## src/rtl/midi_uart_rx.sv

```systemverilog
// rtl/midi_uart_rx.sv - MIDI 8N1 serial receiver with framing-error detection
// Optional MIDI_RX_MAJORITY_VOTE_EN: 3-sample majority vote at each sample point.
module midi_uart_rx #(
  parameter int CLKS_PER_BIT = 384
) (
  input  logic       clk,
  input  logic       rst,
  input  logic       rx_in,
  output logic [7:0] data_out,
  output logic       valid_out,
  output logic       frame_err,
  output logic       busy
);

  localparam int HALF = CLKS_PER_BIT >> 1;
  localparam int CW   = $clog2(CLKS_PER_BIT);
  localparam logic [CW-1:0] HALF_LAST = CW'(HALF - 1);
  localparam logic [CW-1:0] BIT_LAST  = CW'(CLKS_PER_BIT - 1);

  typedef enum logic [2:0] {
    IDLE,
    START,
    DATA,
    STOP,
    BREAK
  } state_t;

  state_t        state, state_n;
  logic [CW-1:0] cnt;
  logic [2:0]    bit_idx;
  logic [7:0]    shreg;
  logic          sample;
  logic          sample_pt;

`ifdef MIDI_RX_MAJORITY_VOTE_EN
  logic [1:0] hist;

  // Idle-high history so the first start bit after reset is not biased.
  always_ff @(posedge clk or posedge rst) begin
    if (rst) hist <= 2'b11;
    else     hist <= {hist[0], rx_in};
  end

  assign sample = (rx_in & hist[0]) | (rx_in & hist[1]) | (hist[0] & hist[1]);
`else
  assign sample = rx_in;
`endif

  assign sample_pt = ((state == START) && (cnt == HALF_LAST)) ||
                     (((state == DATA) || (state == STOP)) && (cnt == BIT_LAST));

  assign busy = (state != IDLE);

  always_comb begin
    state_n = state;
    case (state)
      IDLE:    if (!rx_in) state_n = START;
      START:   if (sample_pt) state_n = sample ? IDLE : DATA;
      DATA:    if (sample_pt && (bit_idx == 3'd7)) state_n = STOP;
      STOP:    if (sample_pt) state_n = sample ? IDLE : BREAK;
      BREAK:   if (rx_in) state_n = IDLE;
      default: state_n = IDLE;
    endcase
  end

  always_ff @(posedge clk or posedge rst) begin
    if (rst) state <= IDLE;
    else     state <= state_n;
  end

  // Counter is held at zero outside the timed states so it never wraps mid-bit.
  always_ff @(posedge clk or posedge rst) begin
    if (rst) begin
      cnt <= '0;
    end else if ((state == IDLE) || (state == BREAK) || sample_pt) begin
      cnt <= '0;
    end else begin
      cnt <= cnt + 1'b1;
    end
  end

  always_ff @(posedge clk or posedge rst) begin
    if (rst) begin
      bit_idx   <= 3'd0;
      shreg     <= 8'h00;
      data_out  <= 8'h00;
      valid_out <= 1'b0;
      frame_err <= 1'b0;
    end else begin
      valid_out <= 1'b0;
      frame_err <= 1'b0;
      if (sample_pt) begin
        case (state)
          START: bit_idx <= 3'd0;
          DATA: begin
            shreg   <= {sample, shreg[7:1]};
            bit_idx <= bit_idx + 3'd1;
          end
          STOP: begin
            if (sample) begin
              data_out  <= shreg;
              valid_out <= 1'b1;
            end else begin
              frame_err <= 1'b1;
            end
          end
          default: ;
        endcase
      end
    end
  end

endmodule

```

## config.mk

```make
export PLATFORM = ihp-sg13g2
export DESIGN_NAME = midi_uart_rx
export DESIGN_NICKNAME = d
export VERILOG_FILES = /design/src/rtl/midi_uart_rx.sv
export SDC_FILE = /design/constraint.sdc
export NUM_CORES = 1
export LEC_CHECK = 0
export BUFFER_PORTS_ARGS = -buffer_cell sg13g2_buf_2
export CORE_MARGIN = 24
export CORE_UTILIZATION = 45
export DETAILED_ROUTE_END_ITERATION = 8
export PLACE_DENSITY = 0.65
export SYNTH_ARGS = -nofsm -noshare
export SYNTH_HDL_FRONTEND = slang
export SYNTH_SLANG_ARGS = --single-unit
```

## constraint.sdc

```tcl
create_clock -name clk -period 1.7 [get_ports clk]
set_input_delay 0.085 -clock clk [delete_from_list [all_inputs] [get_ports clk]]
set_output_delay 0.085 -clock clk [all_outputs]
set_load 0.005 [all_outputs]
```

# == Word-level counts from Yosys, hierarchy flattened ==
# Cells that the tools add are included.
# classes
n_addsub,2
mul,0
div_mod_pow,0
magnitude_cmp,0
n_eq_ne,12
n_shift,0
mux,16
n_bitwise,0
reduce_logical,14
# ops
cell,count
$mux 3,6
$pmux 3 s5,1
$add 9x1->9 const B,1
$eq 9x8->1 const B,1
$eq 9x9->1 const B,1
$mux 9,1
$ne 2x2->1 const B,4
$eq 3x2->1 const B,2
$eq 3x3->1 const B,2
$mux 1,6
$pmux 3 s2,1
$reduce_and 5->1,1
$logic_or 1x1->1,4
$reduce_and 2->1,2
$add 3x1->3 const B,1
$eq 3x1->1 const B,1
$logic_and 1x1->1,3
$logic_not 3->1,1
$reduce_and 3->1,1
$reduce_bool 3->1,1
$mux 2,1
$ne 2x1->1 const B,1
$reduce_bool 2->1,1
# totals
register_bits,33
latchBits,0
mem_bits_rw,0
rom_bits,0
in_bits,3
output_inout_bits,11
elab_cells,51
memories,0

# == Longest topological paths before layout ==
# Gate-level depths: netlist (run 1).
# depth
word_depth,7
depth_mapped,7
mapped_depth_nobuf,5

# == Worst setup path before layout (run 1) ==
# OpenSTA, ideal clock, no wires.
# synth_timing
kind,register to register
from,register cnt[6]
to,register shreg[0]
setup_ps,122
arrival_time_ps,1084
required_time_ps,1578
slack_ps,494
stages_incl_launch_ff,6
path_buffers,0
synth_period_minus_slack_ps,1206
path_cell_list,dfrbpq_1 -> nor2b_1 -> and4_1 -> o21ai_1 -> nor2_2 -> mux2_1
# synth_via
elab_chain_len,4
elab_cells_between_ends,6
classes_between,eq/ne (2); reduce/logical (4)
# synth_lines
element,line_no,rtl
"start, declared",29,logic [CW-1:0] cnt;
"start signal, assigned",78,cnt <= cnt + 1'b1;
$eq 9x8->1 / $eq 9x9->1 (equally long branches),"49, 50",
"$logic_and 1x1->1, on equally long branches","49, 50",
$logic_or 1x1->1 *,49,assign sample_pt = ((state == START) && (cnt == HALF_LAST)) ||
$reduce_and 2->1 (no line) *,--,
"end signal, assigned",96,"shreg <= {sample, shreg[7:1]};"
"end, declared",31,logic [7:0] shreg;
# Mark *: on every way between the ends. The rest lies on a longest branch, timed or not.
# A chain may end at the register's enable or synchronous reset.

# == Worst setup path after layout (run 1) ==
# layout_timing
from,register cnt[0]
to,register data_out[0]
# layout_via
elab_chain_len,4
elab_cells_between_ends,6
classes_between,eq/ne (2); reduce/logical (4)
# layout_lines
element,line_no,rtl
$eq 9x8->1 / $eq 9x9->1 (equally long branches),"49, 50",
"$logic_and 1x1->1, on equally long branches","49, 50",
$logic_or 1x1->1 *,49,
$reduce_and 3->1 (no line) *,--,
"end signal, assigned",101,data_out <= shreg;
"end, declared",9,"output logic [7:0] data_out,"
# Marked as above.

==> implementation parameters, run 1 <==
Parameter                              Value

Drt
  Vias post-DR    1108
  Drt pass-1 iters    4
  Post-route Metal2 wirelength    2166 um
  Number of antenna-violating nets in the routed design    0
  Routed WL per cell    24.45 um
  Mean number of vias per cell    6.480
  Number of design rule violations left after detail routing    0
  Length of routed Metal4 wiring    120 um
  Metal3 wire length    1894 um
  Starting DRC count in detailed routing    46
  Routed Wire Length    4181 um

Timing
  Number of pins with negative max-slew slack in the final report    0
  Final period utilization    87.75%
  Final sum of negative setup slack    0 ns
  Final count of hold timing violations    0
  Clock Skew    0.005828 ns
  Time the final worst path needs with I/O delays and setup    1.492 ns
  Setup repair after global routing missed its margin    no
  Worst hold slack across all endpoints    0.02563 ns
  Slew margin rel.    89.37%
  Endpoints failing setup    0
  Number of max-fanout violations in the final report    0
  Slew at the pin closest to its max-slew limit    0.2667 ns
  Maximum clock frequency    670.3 MHz

Worst setup path
  Critical path required time    1.80 ns
  Critical register-to-register path startpoint    cnt[0]$_DFF_PP0_
  Worst Path Arrival    1.59 ns
  Number of cells on the worst reg-to-reg path    6
  Critical path type    register to register
  Flop-to-flop setup slack    0.21 ns
  Kind of start point of the critical path    register
  Critical path peak fanout    8
  R2r endpoint    data_out[0]$_DFFE_PP0P_
  Crit path capture type    register

Layout
  Layout cell share with drive strength beyond 1    15.20%
  # diodes    0
  Area of the multi-input gates    0.001076 mm^2
  Area growth syn-to-layout    10.64%
  Final Net Count    169
  Post-route standard cell area excluding fillers    0.003094 mm^2
  Storage cell area    0.001617 mm^2
  Most frequent cells in the layout    33 x sg13g2_dfrbpq_1, 16 x sg13g2_mux2_1, 13 x sg13g2_buf_2
  Most common library cell in the layout ignoring fill and taps    sg13g2_dfrbpq_1
  FILL cells    330

Clock tree
  Post-CTS setup buffer count    0
  Clock buffers created by TritonCTS    9
  H-tree depth    3
  Clock input transition at the sequential cells of the worst setup and hold paths    0.04 ns
  TritonCTS clock tree    done
  Maximum number of buffers from clock root to sink    2
  Number of buffers inserted for hold repair after clock tree synthesis    0
  Buffer type at the clock tree root    sg13g2_buf_4
  Clock latency on the worst-skew pair    0.22 ns
  Number of clock sinks    33
  Resized cells post-CTS    0

Placement
  Final RePlAce weighted congestion    0.4968
  Buffers added on ports    13
  Area post-placement    0.002925 mm^2
  Detailed placer's ending HPWL    3160 um

Power and ir drop
  Pwr Total    1.806 mW
  Peak supply drop    3907 uV
  Leakage power total    192.1 nW
  Power density cells    583.9 mW/mm^2

Synth
  Syn. warnings    1
  Syn nets    140
  Count of different cell masters after synthesis    31
  Proportion of synthesized chip area in sequential cells    57.82%
  Summed instance area of the synthesized netlist    0.002796 mm^2
  Average cell area after synthesis    20.41 um^2
  Count of mapped cells out of synthesis    137
  Number of storage elements in the synthesis netlist    33

Status
  Outcome    completed

Floorplan
  Starting density of the core    46.98%
  I/O Pins    14
  Well-Tap Cells    0
  Die ar.    0.01608 mm^2
  Core area    0.005951 mm^2
  Die Height    126.8 um
  DIE WIDTH    126.8 um
  FP Rows    20

Global routing
  Number of global-route vias before repair    1174
  Tot GR Track Use    3.954%
  Total grt overflow    0
  Initial antenna violation count    0
  Global-route wire length before repair    7005 um
  Pin count of the biggest net entering global routing    9

Min path
  Endpoint with the worst hold slack    state[2]$_DFFE_PP0P_
  Count of cells along the worst hold path    2
  Classification of the worst-slack hold path    input port to register
  Hold path startpoint    rx_in

Run
  Max-cap viol count    0
-- power by group --
group | internal (mW) | switching, mW
logic | 0.0853 | 0.0903
clock network | 0.206 | 0.190
registers | 1.17 | 0.0613
-- Yosys cell counts --
cell type | n | area share, %
sg13g2_and4_2 | 1 | 0.58
sg13g2_nor2_2 | 1 | 0.39
sg13g2_mux2_1 | 16 | 10
sg13g2_nand3b_1 | 2 | 0.91
sg13g2_buf_2 | 1 | 0.32
sg13g2_nand4_1 | 6 | 2.3
sg13g2_and4_1 | 3 | 1.6
sg13g2_nand2_1 | 7 | 1.8
sg13g2_a22oi_1 | 1 | 0.39
sg13g2_nor4_1 | 1 | 0.39
sg13g2_and3_1 | 3 | 1.4
sg13g2_a21oi_2 | 1 | 0.52
sg13g2_buf_8 | 1 | 0.84
sg13g2_buf_1 | 4 | 1.0
sg13g2_xnor2_1 | 2 | 1.0
sg13g2_nor3_1 | 4 | 1.3
sg13g2_nor2b_1 | 1 | 0.32
sg13g2_nand3_1 | 10 | 3.2
sg13g2_or2_1 | 1 | 0.32
sg13g2_o21ai_1 | 7 | 2.3
sg13g2_nor2_1 | 9 | 2.3
sg13g2_a21o_1 | 2 | 0.91
sg13g2_or4_1 | 1 | 0.52
sg13g2_a221oi_1 | 1 | 0.52
sg13g2_buf_4 | 1 | 0.52
sg13g2_or3_1 | 1 | 0.45
sg13g2_nor4_2 | 1 | 0.78
sg13g2_dfrbpq_1 | 33 | 58
sg13g2_inv_1 | 5 | 0.97
sg13g2_a21oi_1 | 7 | 2.3
sg13g2_xor2_1 | 3 | 1.6
-- state kept, by name, summed over array words and instances (netlist names) --
signal and flops:
frame_err 1, state 3, valid_out 1, bit_idx 3, data_out 8, cnt 9, shreg 8
-- final cells by class --
cell class	count	share of cell area, %
Sequential cell	33	52.26
Multi-Input combinational cell	92	34.78
Timing Repair Buffer	25	6.628
Clock buffer	9	4.223
Clock inverter	7	1.232
Inverter	5	0.8798
-- worst max path at each step --
stage	slack, ns	cells after the start	endpoint	startpoint
floorplan	0.49	5	shreg[0]$_DFFE_PP0P_	cnt[6]$_DFF_PP0_
global placement	0.29	6	data_out[6]$_DFFE_PP0P_	cnt[1]$_DFF_PP0_
detailed placement	0.21	6	data_out[2]$_DFFE_PP0P_	cnt[0]$_DFF_PP0_
CTS	0.20	6	data_out[5]$_DFFE_PP0P_	cnt[0]$_DFF_PP0_
global route	0.08	6	data_out[5]$_DFFE_PP0P_	cnt[0]$_DFF_PP0_
finish	0.21	6	data_out[0]$_DFFE_PP0P_	cnt[0]$_DFF_PP0_
-- logic make-up (layout without fill, tap and decap cells) --
group           after synthesis  after routing  share of synthesized area [%]
buf+inv                      12             46                          3.699
mux                          16             16                          10.38
flops                        33             33                          57.82
simple gates                 52             52                          18.62
xor+xnor                      5              5                          2.596
compound gates               19             19                          6.877
-- worst max-delay path, cell delays in order, from the launching register on --
cell and delay (ns):
sg13g2_dfrbpq_1 0.23, sg13g2_and4_2 0.22, sg13g2_nand3_1 0.24, sg13g2_a21oi_2 0.17
sg13g2_nand4_1 0.14, sg13g2_buf_1 0.20, sg13g2_mux2_1 0.18
-- per-layer routing --
layer	part of all wire (%)	up-vias	global-route usage [%]
Metal5	0	-	0
Metal4	2.9	0	0.2923
Metal3	45	21	6.271
Metal2	52	501	9.676
Metal1	-	586	-
-- metrics by stage --
stage	util, %	std cells	setup WS [ns]
floorplan	-	137	0.4939
global placement	49.15	155	0.2878
detailed placement	49.15	155	0.2107
CTS	51.98	171	0.1982
global route	51.98	171	0.08486
finish	51.98	171	0.2082
Power figures use the tool's default switching activity.
==> run 2, diff against run 1 <==
--- a/config.mk
+++ b/config.mk
@@ -14,2 +14,3 @@
 export SYNTH_HDL_FRONTEND = slang
 export SYNTH_SLANG_ARGS = --single-unit
+export TNS_END_PERCENT = 20
==> constraint.sdc (replaced) <==
create_clock -name clk -period 1.7 [get_ports clk]
set_input_delay 0.085 -clock clk [delete_from_list [all_inputs] [get_ports clk]]
set_output_delay 0.085 -clock clk [all_outputs]
set_load 0.1 [all_outputs]
==> run 2 against run 1 <==
  * Non-clock buffer count unchanged
  * Worst setup slack improved by 0.0040 ns
  * Design area unchanged
  * Clock power about the same
==> implementation parameters, run 2 (synthesis gave the netlist of run 1 again) <==
Parameter                              Value

Worst setup path
  Critical register-to-register path startpoint    cnt[0]$_DFF_PP0_
  Worst setup path startpoint    cnt[0]$_DFF_PP0_
  Critical path cell sequence    and4_2 -> nand3_1 -> a21oi_2 -> nand4_1 -> buf_1 -> mux2_1
  R2r endpoint    data_out[0]$_DFFE_PP0P_
  Crit path capture type    register
  Number of cells on the worst reg-to-reg path    6
  Crit-path max cell delay    0.23 ns
  Critical path type    register to register
  Critical Path Slowest Stage Cell    sg13g2_dfrbpq_1
  Critical path required time    1.79 ns
  Worst Path Arrival    1.58 ns
  Critical path peak fanout    8
  Flop-to-flop setup slack    0.21 ns
  Worst setup path endpoint    data_out[0]$_DFFE_PP0P_
  Kind of start point of the critical path    register

Layout
  FILL cells    330
  Register bank with the most flops    cnt
  Area growth syn-to-layout    10.64%
  Max reg flops    9
  Registers with the highest flip-flop counts    cnt: 9 flops, data_out: 8 flops, shreg: 8 flops
  # diodes    0
  Layout cell share with drive strength beyond 1    15.20%
  Most common library cell in the layout ignoring fill and taps    sg13g2_dfrbpq_1
  Most frequent cells in the layout    33 x sg13g2_dfrbpq_1, 16 x sg13g2_mux2_1, 13 x sg13g2_buf_2
  Final Net Count    169

Drt
  Routed Wire Length    4218 um
  Mean number of vias per cell    6.485
  Drt pass-1 iters    4
  Number of design rule violations left after detail routing    0
  Post-route Metal2 wirelength    2271 um
  Routed WL per cell    24.67 um
  Vias post-DR    1109
  Length of routed Metal4 wiring    31 um
  Metal3 wire length    1896 um
  Highest layer used for signal routing    Metal5
  Starting DRC count in detailed routing    32
  Number of antenna-violating nets in the routed design    0

Min path
  Hold path startpoint    rx_in
  Classification of the worst-slack hold path    input port to register

Global routing
  Total grt overflow    0
  Global-route wire length before repair    6724 um
  Number of global-route vias before repair    1116
  Pin count of the biggest net entering global routing    9
  Tot GR Track Use    3.788%
  Initial antenna violation count    0

Floorplan
  DIE WIDTH    126.8 um
  Die Height    126.8 um
  I/O Pins    14
  Starting density of the core    46.98%
  Well-Tap Cells    0
  Core area    0.005951 mm^2
  Die ar.    0.01608 mm^2
  FP Rows    20

Clock tree
  Clock input transition at the sequential cells of the worst setup and hold paths    0.04 ns
  Number of clock sinks    33
  Number of buffers inserted for hold repair after clock tree synthesis    0
  Clock latency on the worst-skew pair    0.22 ns
  H-tree depth    3
  Maximum number of buffers from clock root to sink    2
  Buffer type at the clock tree root    sg13g2_buf_4
  Post-CTS setup buffer count    0
  TritonCTS clock tree    done
  Resized cells post-CTS    0
  Clock buffers created by TritonCTS    9

Power and ir drop
  Leakage power total    192.1 nW
  Internal power    1.465 mW
  Pwr Total    1.809 mW
  Combinational share of power    9.9%
  Peak supply drop    2644 uV
  Sw Ratio    19.01%
  Power density cells    584.7 mW/mm^2
  Relative contribution of the clock network to total power    21.9%
  P_sw    0.3438 mW
  Sequential share of power    68.2%

Timing
  Final period utilization    87.51%
  Endpoints failing setup    0
  Time the final worst path needs with I/O delays and setup    1.488 ns
  Clock Skew    0.007126 ns
  Number of pins with negative max-slew slack in the final report    0
  Slew margin rel.    89.14%
  Maximum clock frequency    672.2 MHz
  Final sum of negative setup slack    0 ns
  Setup repair after global routing missed its margin    no
  Slew at the pin closest to its max-slew limit    0.2722 ns
  Number of max-fanout violations in the final report    0
  Final count of hold timing violations    0

Placement
  Final RePlAce weighted congestion    0.4963
  Buffers added on ports    13
  Detailed placer's ending HPWL    3125 um

Run
  Max-cap viol count    0

Status
  Outcome    completed
[run 2: power by group through the flow]
stage,clock [mW],combinational (mW),sequential (mW)
floorplan,0,0.138,1.24
global placement,0,0.172,1.24
detailed placement,0,0.175,1.25
CTS,0.408,0.183,1.23
global route,0.448,0.204,1.25
finish,0.396,0.180,1.23
[run 2: cell type report]
cell class                      instances  area, um^2  share of cell area (%)
Inverter                                5       27.22                  0.8798
Clock buffer                            9       130.6                   4.223
Multi-Input combinational cell         92        1076                   34.78
Clock inverter                          7       38.10                   1.232
Sequential cell                        33        1617                   52.26
Timing Repair Buffer                   25       205.0                   6.628
[run 2: metal layers]
layer / up-vias / track usage (%)
Metal4: 2 / 0
Metal3: 16 / 6.405
Metal1: 581 / -
Metal5: - / 0
Metal2: 510 / 9.032
[run 2: through the flow]
stage / cells / cell area, um^2 / hold slack (ns) / utilization (%) / worst slack, ns
2_1_floorplan: 137 / 2796 / 0.1377 / - / 0.4632
3_3_place_gp: 155 / 2925 / 0.2443 / 49.15 / 0.2799
3_5_place_dp: 155 / 2925 / 0.2459 / 49.15 / 0.2206
4_1_cts: 171 / 3094 / 0.01427 / 51.98 / 0.2174
5_1_grt: 171 / 3094 / 0.001088 / 51.98 / 0.08739
6_report: 171 / 3094 / 0.02142 / 51.98 / 0.2123
[run 2: worst min-delay path by stage]
stage,to,slack [ns],depth (start not counted)
2_1_floorplan,state[2]$_DFFE_PP0P_,0.14,1
3_3_place_gp,state[2]$_DFFE_PP0P_,0.24,2
3_5_place_dp,state[2]$_DFFE_PP0P_,0.25,2
4_1_cts,state[2]$_DFFE_PP0P_,0.01,2
5_1_grt,state[2]$_DFFE_PP0P_,0.001,2
6_report,state[2]$_DFFE_PP0P_,0.02,2
[run 2: worst max-delay path, delay by kind of cell (launching register included)]
family                 cells  cell delay (ns)
AND/OR/NAND/NOR            3             0.59
buffers and inverters      1             0.20
AO/OA/AOI/OAI              1             0.17
multiplexers               1             0.17
flip-flops                 1             0.23
==> run 3, diff against run 2 <==
Clock period 1.7 ns to 1.5 ns, I/O delays scaled along.
==> run 3 against run 2 <==
  * Worst setup slack got worse by 0.082 ns
  * Die area is the same
  * First-iteration DRC count is 94% higher
  * Clock skew shrank 0.00080 ns
  * Via count down 0.63%
  * Non-clock buffer count grew 4
  * Critical path depth did not move
  * Largest cell class unchanged
==> implementation parameters, run 3 (synthesis gave the netlist of run 1 again) <==
Parameter                              Value

Power and ir drop
  Peak supply drop    3649 uV
  Pwr Total    2.044 mW
  Internal power    1.663 mW
  Leakage power total    192.4 nW
  Power density cells    649.1 mW/mm^2
  Relative contribution of the clock network to total power    21.6%
  P_sw    0.3815 mW
  Sw Ratio    18.66%
  Sequential share of power    68.6%
  Combinational share of power    9.8%

Drt
  Starting DRC count in detailed routing    62
  Mean number of vias per cell    6.297
  Number of antenna-violating nets in the routed design    0
  Number of design rule violations left after detail routing    0
  Vias post-DR    1102
  Routed WL per cell    22.49 um
  Routed Wire Length    3936 um
  Drt pass-1 iters    4

Worst setup path
  Worst Path Arrival    1.46 ns
  Number of cells on the worst reg-to-reg path    6
  Critical path peak fanout    8
  Crit path max-delay family    simple AND/OR/NAND/NOR gates
  Crit-path max cell delay    0.24 ns
  R2r endpoint    data_out[0]$_DFFE_PP0P_
  Buffers and inverters on the worst path    1
  Critical path cell sequence    nand3b_1 -> or4_1 -> a21oi_2 -> nand4_1 -> buf_1 -> mux2_1
  Crit path capture type    register
  Critical path type    register to register
  Critical path required time    1.59 ns
  Critical Path Slowest Stage Cell    sg13g2_dfrbpq_1
  Critical register-to-register path startpoint    state[0]$_DFFE_PP0P_
  Flop-to-flop setup slack    0.13 ns
  Kind of start point of the critical path    register

Timing
  Slew margin rel.    88.60%
  Number of max-fanout violations in the final report    0
  Worst hold slack across all endpoints    0.1531 ns
  Slew at the pin closest to its max-slew limit    0.2858 ns
  Maximum clock frequency    729.9 MHz
  Final period utilization    91.34%
  Final count of hold timing violations    0
  Time the final worst path needs with I/O delays and setup    1.370 ns
  Clock Skew    0.006327 ns
  Setup repair after global routing missed its margin    no
  Setup ws final    0.1299 ns
  Number of pins with negative max-slew slack in the final report    0
  Endpoints failing setup    0
  Final sum of negative setup slack    0 ns

Layout
  Most frequent cells in the layout    33 x sg13g2_dfrbpq_1, 16 x sg13g2_mux2_1, 14 x sg13g2_buf_2
  Most common library cell in the layout ignoring fill and taps    sg13g2_dfrbpq_1
  # diodes    0
  Area growth syn-to-layout    12.65%
  Registers with the highest flip-flop counts    cnt: 9 flops, data_out: 8 flops, shreg: 8 flops
  Register bank with the most flops    cnt
  Final Net Count    173
  Layout cell share with drive strength beyond 1    16.00%
  Max reg flops    9

Floorplan
  FP Rows    20
  Die ar.    0.01608 mm^2
  I/O Pins    14
  Starting density of the core    46.98%
  Core area    0.005951 mm^2
  DIE WIDTH    126.8 um
  Die Height    126.8 um
  Well-Tap Cells    0

Clock tree
  Clock latency on the worst-skew pair    0.21 ns
  Clock input transition at the sequential cells of the worst setup and hold paths    0.04 ns
  Maximum number of buffers from clock root to sink    2
  H-tree depth    3
  Clock buffers created by TritonCTS    9
  TritonCTS clock tree    done
  Number of clock sinks    33
  Buffer type at the clock tree root    sg13g2_buf_4
  Resized cells post-CTS    0

Placement
  Buffers added on ports    13
  Worst-case setup slack after placement    0.08075 ns
  Detailed placer's ending HPWL    2888 um
  Final RePlAce weighted congestion    0.4985

Global routing
  Global-route wire length before repair    6292 um
  Total grt overflow    0
  Number of global-route vias before repair    1122
  Initial antenna violation count    0
  Pin count of the biggest net entering global routing    9
  Tot GR Track Use    3.502%

Min path
  Classification of the worst-slack hold path    input port to asynchronous set/reset pin

Status
  Outcome    completed

Run
  Max-cap viol count    0
==> run 3: cell count changes in the layout (fill, tap and decap cells not counted), sizes merged <==
cell and change:
buf +3, dlygate4sd3 +1
==> run 3: timing repair <==
item                       in CTS  in global routing
setup endpoints to repair       0                  8
hold endpoints to repair        0                  1
setup buffers                   0                  1
hold buffers                    0                  1
==> run 3: worst max path at each step <==
stage | from | end | slack, ns | cells after the start
floorplan | state[1]$_DFFE_PP0P_ | busy | 0.27 | 5
global placement | cnt[6]$_DFF_PP0_ | shreg[6]$_DFFE_PP0P_ | 0.11 | 5
detailed placement | cnt[6]$_DFF_PP0_ | shreg[1]$_DFFE_PP0P_ | 0.08 | 5
CTS | cnt[6]$_DFF_PP0_ | shreg[1]$_DFFE_PP0P_ | 0.07 | 5
global route | cnt[6]$_DFF_PP0_ | data_out[0]$_DFFE_PP0P_ | 0.02 | 6
finish | state[0]$_DFFE_PP0P_ | data_out[0]$_DFFE_PP0P_ | 0.13 | 6
==> run 3: metrics by stage <==
stage	util, %	std cells	instance area [um^2]
after floorplan	-	137	2796
after global placement	49.42	157	2941
after detailed placement	49.42	157	2941
after CTS	52.26	173	3110
after global routing	52.93	175	3150
final	52.93	175	3150
==> run 3: power by group through the flow <==
stage	registers [mW]	clock network [mW]	logic (mW)
3_5_place_dp	1.41	0	0.197
3_3_place_gp	1.41	0	0.191
6_report	1.40	0.442	0.201
5_1_grt	1.41	0.489	0.224
4_1_cts	1.40	0.455	0.199
2_1_floorplan	1.40	0	0.156
==> run 3: layer usage <==
layer   track usage (%)  wire, um
Metal5                0         0
Metal4                0        27
Metal2            8.272      2044
Metal3            5.980      1865
==> run 3: worst register-to-register path: stages (launching register included) <==
cell             delay [ns]
sg13g2_dfrbpq_1        0.24
sg13g2_nand3b_1        0.18
sg13g2_or4_1           0.20
sg13g2_a21oi_2         0.12
sg13g2_nand4_1         0.13
sg13g2_buf_1           0.20
sg13g2_mux2_1          0.18
==> run 3: final cells by class <==
class                   count  area, um^2
fillers                   316        2801
multi-input cells          92        1076
clock buffers               9       130.6
flip-flops and latches     33        1617
repair buffers             29       261.3
inverters                   5       27.22
clock inverters             7       38.10
